File: src/rtl/video_pattern_gen.sv
// Video test-pattern source: emits frames of H_ACTIVE x V_ACTIVE pixels over a
// ready/valid link. Four patterns are available: incrementing counter, colour
// bars, animated checkerboard and solid colour. Each beat carries start-of-frame
// and end-of-line markers, and a counter tracks completed frames.
module video_pattern_gen #(
    parameter int CW         = 8,
    parameter int H_ACTIVE   = 640,
    parameter int V_ACTIVE   = 480,
    parameter int BAR_COUNT  = 8,
    parameter int CHECK_LOG2 = 5,
    parameter int FRAME_W    = 16
) (
    input  logic                 clk,
    input  logic                 rst,
    input  logic                 enable,
    input  logic [1:0]           mode,
    input  logic [3*CW-1:0]      solid_rgb,
    input  logic                 pix_ready,
    output logic                 pix_valid,
    output logic [3*CW-1:0]      pix_data,
    output logic                 sof,
    output logic                 eol,
    output logic [FRAME_W-1:0]   frame_cnt
);

    localparam int PW    = 3 * CW;
    localparam int BAR_W = H_ACTIVE / BAR_COUNT;

    // x must be wide enough for the bar colour index bits and the checker bit.
    localparam int XW_A  = $clog2(H_ACTIVE) + 1;
    localparam int XW_B  = (XW_A > CHECK_LOG2 + 1) ? XW_A : CHECK_LOG2 + 1;
    localparam int XW    = (XW_B > 3) ? XW_B : 3;
    localparam int YW_A  = $clog2(V_ACTIVE) + 1;
    localparam int YW    = (YW_A > CHECK_LOG2 + 1) ? YW_A : CHECK_LOG2 + 1;

    localparam logic [XW-1:0] X_LAST       = XW'(H_ACTIVE - 1);
    localparam logic [YW-1:0] Y_LAST       = YW'(V_ACTIVE - 1);
    localparam logic [XW-1:0] BAR_LAST_CNT = XW'(BAR_W - 1);
    localparam logic [XW-1:0] BAR_LAST_IDX = XW'(BAR_COUNT - 1);

    localparam logic [1:0] MODE_INCR    = 2'd0;
    localparam logic [1:0] MODE_BARS    = 2'd1;
    localparam logic [1:0] MODE_CHECKER = 2'd2;
    localparam logic [1:0] MODE_SOLID   = 2'd3;

    typedef enum logic {IDLE = 1'b0, RUN = 1'b1} state_t;

    // Colour of one pixel, given the pattern and the coordinates of that pixel.
    function automatic logic [PW-1:0] pattern(
        input logic [1:0]    m,
        input logic          cx,
        input logic          cy,
        input logic [2:0]    j,
        input logic [PW-1:0] cnt,
        input logic          odd,
        input logic [PW-1:0] solid
    );
        logic [PW-1:0] res;
        res = '0;
        case (m)
            MODE_INCR:    res = cnt;
            MODE_BARS:    res = {{CW{~j[1]}}, {CW{~j[2]}}, {CW{~j[0]}}};
            MODE_CHECKER: res = (cx ^ cy ^ odd) ? {PW{1'b0}} : {PW{1'b1}};
            MODE_SOLID:   res = solid;
            default:      res = '0;
        endcase
        return res;
    endfunction

    state_t              state, state_next;
    logic [XW-1:0]       x, x_next;
    logic [YW-1:0]       y, y_next;
    logic [XW-1:0]       bar_idx, bar_idx_next;
    logic [XW-1:0]       bar_cnt, bar_cnt_next;
    logic [PW-1:0]       incr_cnt, incr_cnt_next;
    logic [1:0]          mode_l, mode_next;
    logic [PW-1:0]       solid_l, solid_next;
    logic                pix_valid_next;
    logic [PW-1:0]       pix_data_next;
    logic                sof_next, eol_next;
    logic [FRAME_W-1:0]  frame_cnt_next;
    logic                line_end, frame_end, accept, start, load;

    // Next-state logic: walks the raster on each accept and loads the next pixel.
    always_comb begin
        state_next     = state;
        x_next         = x;
        y_next         = y;
        bar_idx_next   = bar_idx;
        bar_cnt_next   = bar_cnt;
        incr_cnt_next  = incr_cnt;
        mode_next      = mode_l;
        solid_next     = solid_l;
        pix_valid_next = pix_valid;
        pix_data_next  = pix_data;
        sof_next       = sof;
        eol_next       = eol;
        frame_cnt_next = frame_cnt;
        start          = 1'b0;
        load           = 1'b0;
        line_end       = (x == X_LAST);
        frame_end      = line_end && (y == Y_LAST);
        accept         = pix_valid && pix_ready;

        case (state)
            IDLE: begin
                if (enable) begin
                    start = 1'b1;
                end else begin
                    pix_valid_next = 1'b0;
                end
            end
            RUN: begin
                if (accept) begin
                    if (frame_end) begin
                        frame_cnt_next = frame_cnt + 1'b1;
                        if (enable) begin
                            start = 1'b1;
                        end else begin
                            state_next     = IDLE;
                            pix_valid_next = 1'b0;
                            sof_next       = 1'b0;
                            eol_next       = 1'b0;
                        end
                    end else begin
                        load          = 1'b1;
                        incr_cnt_next = incr_cnt + 1'b1;
                        if (line_end) begin
                            x_next       = '0;
                            y_next       = y + 1'b1;
                            bar_idx_next = '0;
                            bar_cnt_next = '0;
                        end else begin
                            x_next = x + 1'b1;
                            if ((bar_cnt == BAR_LAST_CNT) && (bar_idx != BAR_LAST_IDX)) begin
                                bar_idx_next = bar_idx + 1'b1;
                                bar_cnt_next = '0;
                            end else begin
                                bar_cnt_next = bar_cnt + 1'b1;
                            end
                        end
                    end
                end else begin
                    // stalled or nothing presented: hold every output
                    state_next = RUN;
                end
            end
            default: begin
                state_next     = IDLE;
                pix_valid_next = 1'b0;
            end
        endcase

        // Frame start: capture the configuration and rewind the raster to (0,0).
        if (start) begin
            state_next    = RUN;
            mode_next     = mode;
            solid_next    = solid_rgb;
            x_next        = '0;
            y_next        = '0;
            bar_idx_next  = '0;
            bar_cnt_next  = '0;
            incr_cnt_next = '0;
            load          = 1'b1;
        end else begin
            load = load;
        end

        if (load) begin
            pix_valid_next = 1'b1;
            sof_next       = (x_next == '0) && (y_next == '0);
            eol_next       = (x_next == X_LAST);
            pix_data_next  = pattern(mode_next, x_next[CHECK_LOG2], y_next[CHECK_LOG2],
                                     bar_idx_next[2:0], incr_cnt_next, frame_cnt_next[0],
                                     solid_next);
        end else begin
            pix_data_next = pix_data_next;
        end
    end

    // State and output registers.
    always_ff @(posedge clk or posedge rst) begin
        if (rst) begin
            state     <= IDLE;
            x         <= '0;
            y         <= '0;
            bar_idx   <= '0;
            bar_cnt   <= '0;
            incr_cnt  <= '0;
            mode_l    <= 2'd0;
            solid_l   <= '0;
            pix_valid <= 1'b0;
            pix_data  <= '0;
            sof       <= 1'b0;
            eol       <= 1'b0;
            frame_cnt <= '0;
        end else begin
            state     <= state_next;
            x         <= x_next;
            y         <= y_next;
            bar_idx   <= bar_idx_next;
            bar_cnt   <= bar_cnt_next;
            incr_cnt  <= incr_cnt_next;
            mode_l    <= mode_next;
            solid_l   <= solid_next;
            pix_valid <= pix_valid_next;
            pix_data  <= pix_data_next;
            sof       <= sof_next;
            eol       <= eol_next;
            frame_cnt <= frame_cnt_next;
        end
    end

endmodule

File: config.mk
export PLATFORM = asap7
export DESIGN_NAME = video_pattern_gen
export DESIGN_NICKNAME = d
export VERILOG_FILES = /design/src/rtl/video_pattern_gen.sv
export SDC_FILE = /design/constraint.sdc
export NUM_CORES = 1
export LEC_CHECK = 0
export BUFFER_PORTS_ARGS = -buffer_cell BUFx2_ASAP7_75t_R
export CAP_MARGIN = 15
export CORE_MARGIN = 0.75
export CORE_UTILIZATION = 50
export CORNER = BC
export CTS_CLUSTER_SIZE = 12
export DETAILED_ROUTE_END_ITERATION = 7
export HOLD_SLACK_MARGIN = 3.0
export PLACE_DENSITY = 0.77
export SYNTH_ARGS = -nofsm -noshare
export SYNTH_HDL_FRONTEND = slang
export SYNTH_SLANG_ARGS = --single-unit
File: constraint.sdc
# times in ps, capacitances in fF
create_clock -name clk -period 735 [get_ports clk]
set_input_delay 147 -clock clk [delete_from_list [all_inputs] [get_ports clk]]
set_output_delay 147 -clock clk [all_outputs]
set_load 2 [all_outputs]
==> run metrics <==
register bit count reported by yosys 137; number of fill cells in the layout about 1,100; crit-path max FO 72; Ports between 70 and 80; Pleak 60.5 nW; dominant synthesized flop cell DFFASRHQNx1; Die Ht 16.2 um; Reg area 51.9 um2; Slew Limit Fails 0; area grow syn2layout 15.9%; Placed Cells 991; GP Congestion roughly 0.6; Cell Chain, Critical Path BUFx2, INVx1, OR3x1, OR5x1, OA21x2, BUFx3, NAND2x1, OA21x2, AO32x1, OA22x2; Most common cell on crit path OA21x2; Starting Density between 50% and 60%; Clock Skew a little over 10 ps; Setup crit end kind flop; net switching power between 0.3 and 0.4 mW; Fmax about 2200 MHz; Root Driver BUFx4; vias in the first global route around 6,800; most frequent cells in the layout DFFASRHQNx1, TIEHIx1, INVx1, BUFx2, NAND2x1; drt pass-1 iters 4; WS Path Type primary input to flop; Slowest cell on crit path OA21x2; R2R depth 9; Clock Sinks around 140; total gr overflow 0; Required @ worst endpoint roughly 780 ps; Layout Nets between 900 and 1,000; worst-skew pair later-pin latency between 60 and 70 ps; DRT Wirelength around 2.0 mm; WL/cell 1.99 um; Synth Warn # 1; ant diodes 0; worst-case clock buffer depth 2; max_cap viols 0; via count between 7,000 and 8,000; Startpoint Class primary input; Pwr per Cell Area 7880 nW/um2; relative slew slack 25.2%; register share of total power 41.6%; IO buf count between 70 and 80; switching part of the total approximately a third; Synth Cell Area 108 um2; first-pass GRT wire length ~3.3 mm; Worst R2R End pix_data[4]; clock share of power around 29%; Seq/Total Area, Yosys 48.2%; Num CTS Buffers 17; Die Area 262 um2; multi-input combinational cell area roughly 50 um2; CTS tree built; RSZ-0062 raised after global routing false; ANT nets after route 0; worst setup path endpoint pix_data[4]; crit path from pix_ready; Hold Crit Class flop to flop; Clk pin slew, worst setup/hold paths around 13 ps; number of vias per cell around 7.3; Critical R2R Launch y[0]; floorplan row count between 50 and 60; Internal about 0.66 mW; final setup violating endpoints 0; Period Utilization, post-route a little over three fifths; worst vdd ir 2.37 mV; fraction of layout cells with a size suffix above 1 approximately 30%; chip width between 15 and 20 um; GRT Util Overall 9.71%; Mapped Cells between 700 and 800; distinct cell type count after synthesis 34; postcts setup bufs 0; setup_tns 0 ps; DRC viols 0; synthesized area per cell ~0.15 um2; PostCTS Resize Cnt 0; H-tree levels 4; 1st-iter DRT viols approximately 250; outcome finished, final reports clean; CORE AREA between 200 and 250 um2; Critical Path Max Stage Delay slightly above 70 ps; Arr. time, crit path between 500 and 600 ps; Tmin final about 460 ps; hpwl dp around 1.4 mm; CTS Hold Bufs 0; Hold Violations, Final 0; async set-reset flop share out of synthesis 100%; pin slew with the least headroom to its limit roughly 240 ps; combinational share of power 29.0%; Finished Layout Cells slightly above 1,000; reg2reg setup slack roughly 300 ps; largest net degree at the start of global routing 73
==> kinds of logic (layout without fill, tap and decap cells) <==
logic type             Yosys count  in the layout  synth area share (%)
AND/OR/NAND/NOR                257            257                  22.4
AO/OA/AOI/OAI                  163            163                  18.1
flip-flops                     137            137                  48.2
buffers and inverters          113            183                  5.64
XOR/XNOR                        38             38                  5.67
other                            1            137                0.0406
==> state kept, by name, summed over array words and instances, names as in the netlist <==
signal,flops
pix_data,24
bar_cnt,11
state,1
incr_cnt,24
mode_l,2
x,11
frame_cnt,16
y,10
solid_l,24
sof,1
pix_valid,1
eol,1
bar_idx,11
==> critical path, delay by kind of cell <==
family,cells,cell delay (ps)
AO/OA/AOI/OAI,4,125
AND/OR/NAND/NOR,3,86
buffers and inverters,3,99
==> layout make-up <==
| class | instances | area share [%] |
|---|---|---|
| clock buffers | 21 | 3.27 |
| clock inverters | 11 | 0.981 |
| inverters | 77 | 2.72 |
| multi-input cells | 458 | 39.8 |
| flip-flops and latches | 137 | 41.6 |
| well taps | 108 | 2.52 |
| tie cells | 137 | 4.80 |
| repair buffers | 74 | 4.34 |
==> cells in the mapped netlist (3+ instances only) <==
cell | number | area (um2)
DFFASRHQNx1 | 137 | 51.9
INVx1 | 77 | 3.37
NAND2x1 | 42 | 3.67
AND2x2 | 41 | 3.59
OR3x1 | 40 | 3.50
OA21x2 | 35 | 3.57
BUFx2 | 34 | 2.48
AND3x1 | 31 | 2.71
OR4x1 | 26 | 2.65
NOR2x1 | 25 | 2.19
OA22x2 | 24 | 3.50
AO21x1 | 23 | 2.01
OAI21x1 | 23 | 2.68
XOR2x2 | 22 | 3.53
AO32x1 | 18 | 2.10
OR2x2 | 15 | 1.31
XNOR2x2 | 15 | 2.41
AND4x1 | 14 | 1.43
AO22x1 | 13 | 1.71
OA211x2 | 12 | 1.40
OR5x1 | 12 | 1.40
NOR3x1 | 6 | 0.962
AOI211x1 | 5 | 0.875
AO221x1 | 3 | 0.437
AOI21x1 | 3 | 0.350
NAND3x1 | 3 | 0.481
==> how the worst min path moves through the flow <==
stage	startpoint	end	cells past startpoint
after floorplan	solid_l[0]	solid_l[0]	2
after global placement	frame_cnt[15]	frame_cnt[15]	2
after detailed placement	frame_cnt[15]	frame_cnt[15]	2
after CTS	frame_cnt[15]	frame_cnt[15]	2
after global routing	frame_cnt[15]	frame_cnt[15]	2
final	frame_cnt[15]	frame_cnt[15]	2
==> power groups by stage <==
| stage | clock network, mW | registers [mW] | logic, mW |
|---|---|---|---|
| after CTS | 0.291 | 0.410 | 0.285 |
| after detailed placement | 0 | 0.414 | 0.284 |
| final | 0.289 | 0.410 | 0.285 |
| after floorplan | 0 | 0.402 | 0.254 |
| after global placement | 0 | 0.414 | 0.282 |
| after global routing | 0.300 | 0.415 | 0.298 |
==> through the flow <==
stage | hold WS [ps] | util, % | total power, mW | instance area (um2) | setup slack, ps
detailed placement | 42.3 | 56.0 | 0.698 | 120 | 237
floorplan | 44.4 | - | 0.656 | 114 | 332
global placement | 41.8 | 56.0 | 0.696 | 120 | 245
finish | 42.6 | 58.5 | 0.984 | 125 | 274
global route | 43.5 | 58.5 | 1.01 | 125 | 279
CTS | 42.6 | 58.5 | 0.985 | 125 | 298
==> routing by layer <==
metal	wire [um]	share of wire, %	global-route usage, %
M2	763	37	23.7
M3	1010	49	18.8
M4	222	11	3.03
M5	46	2.3	2.53
M6	0	0	0
M7	0	0	0
Note: power is estimated with default switching activity, not from simulation.
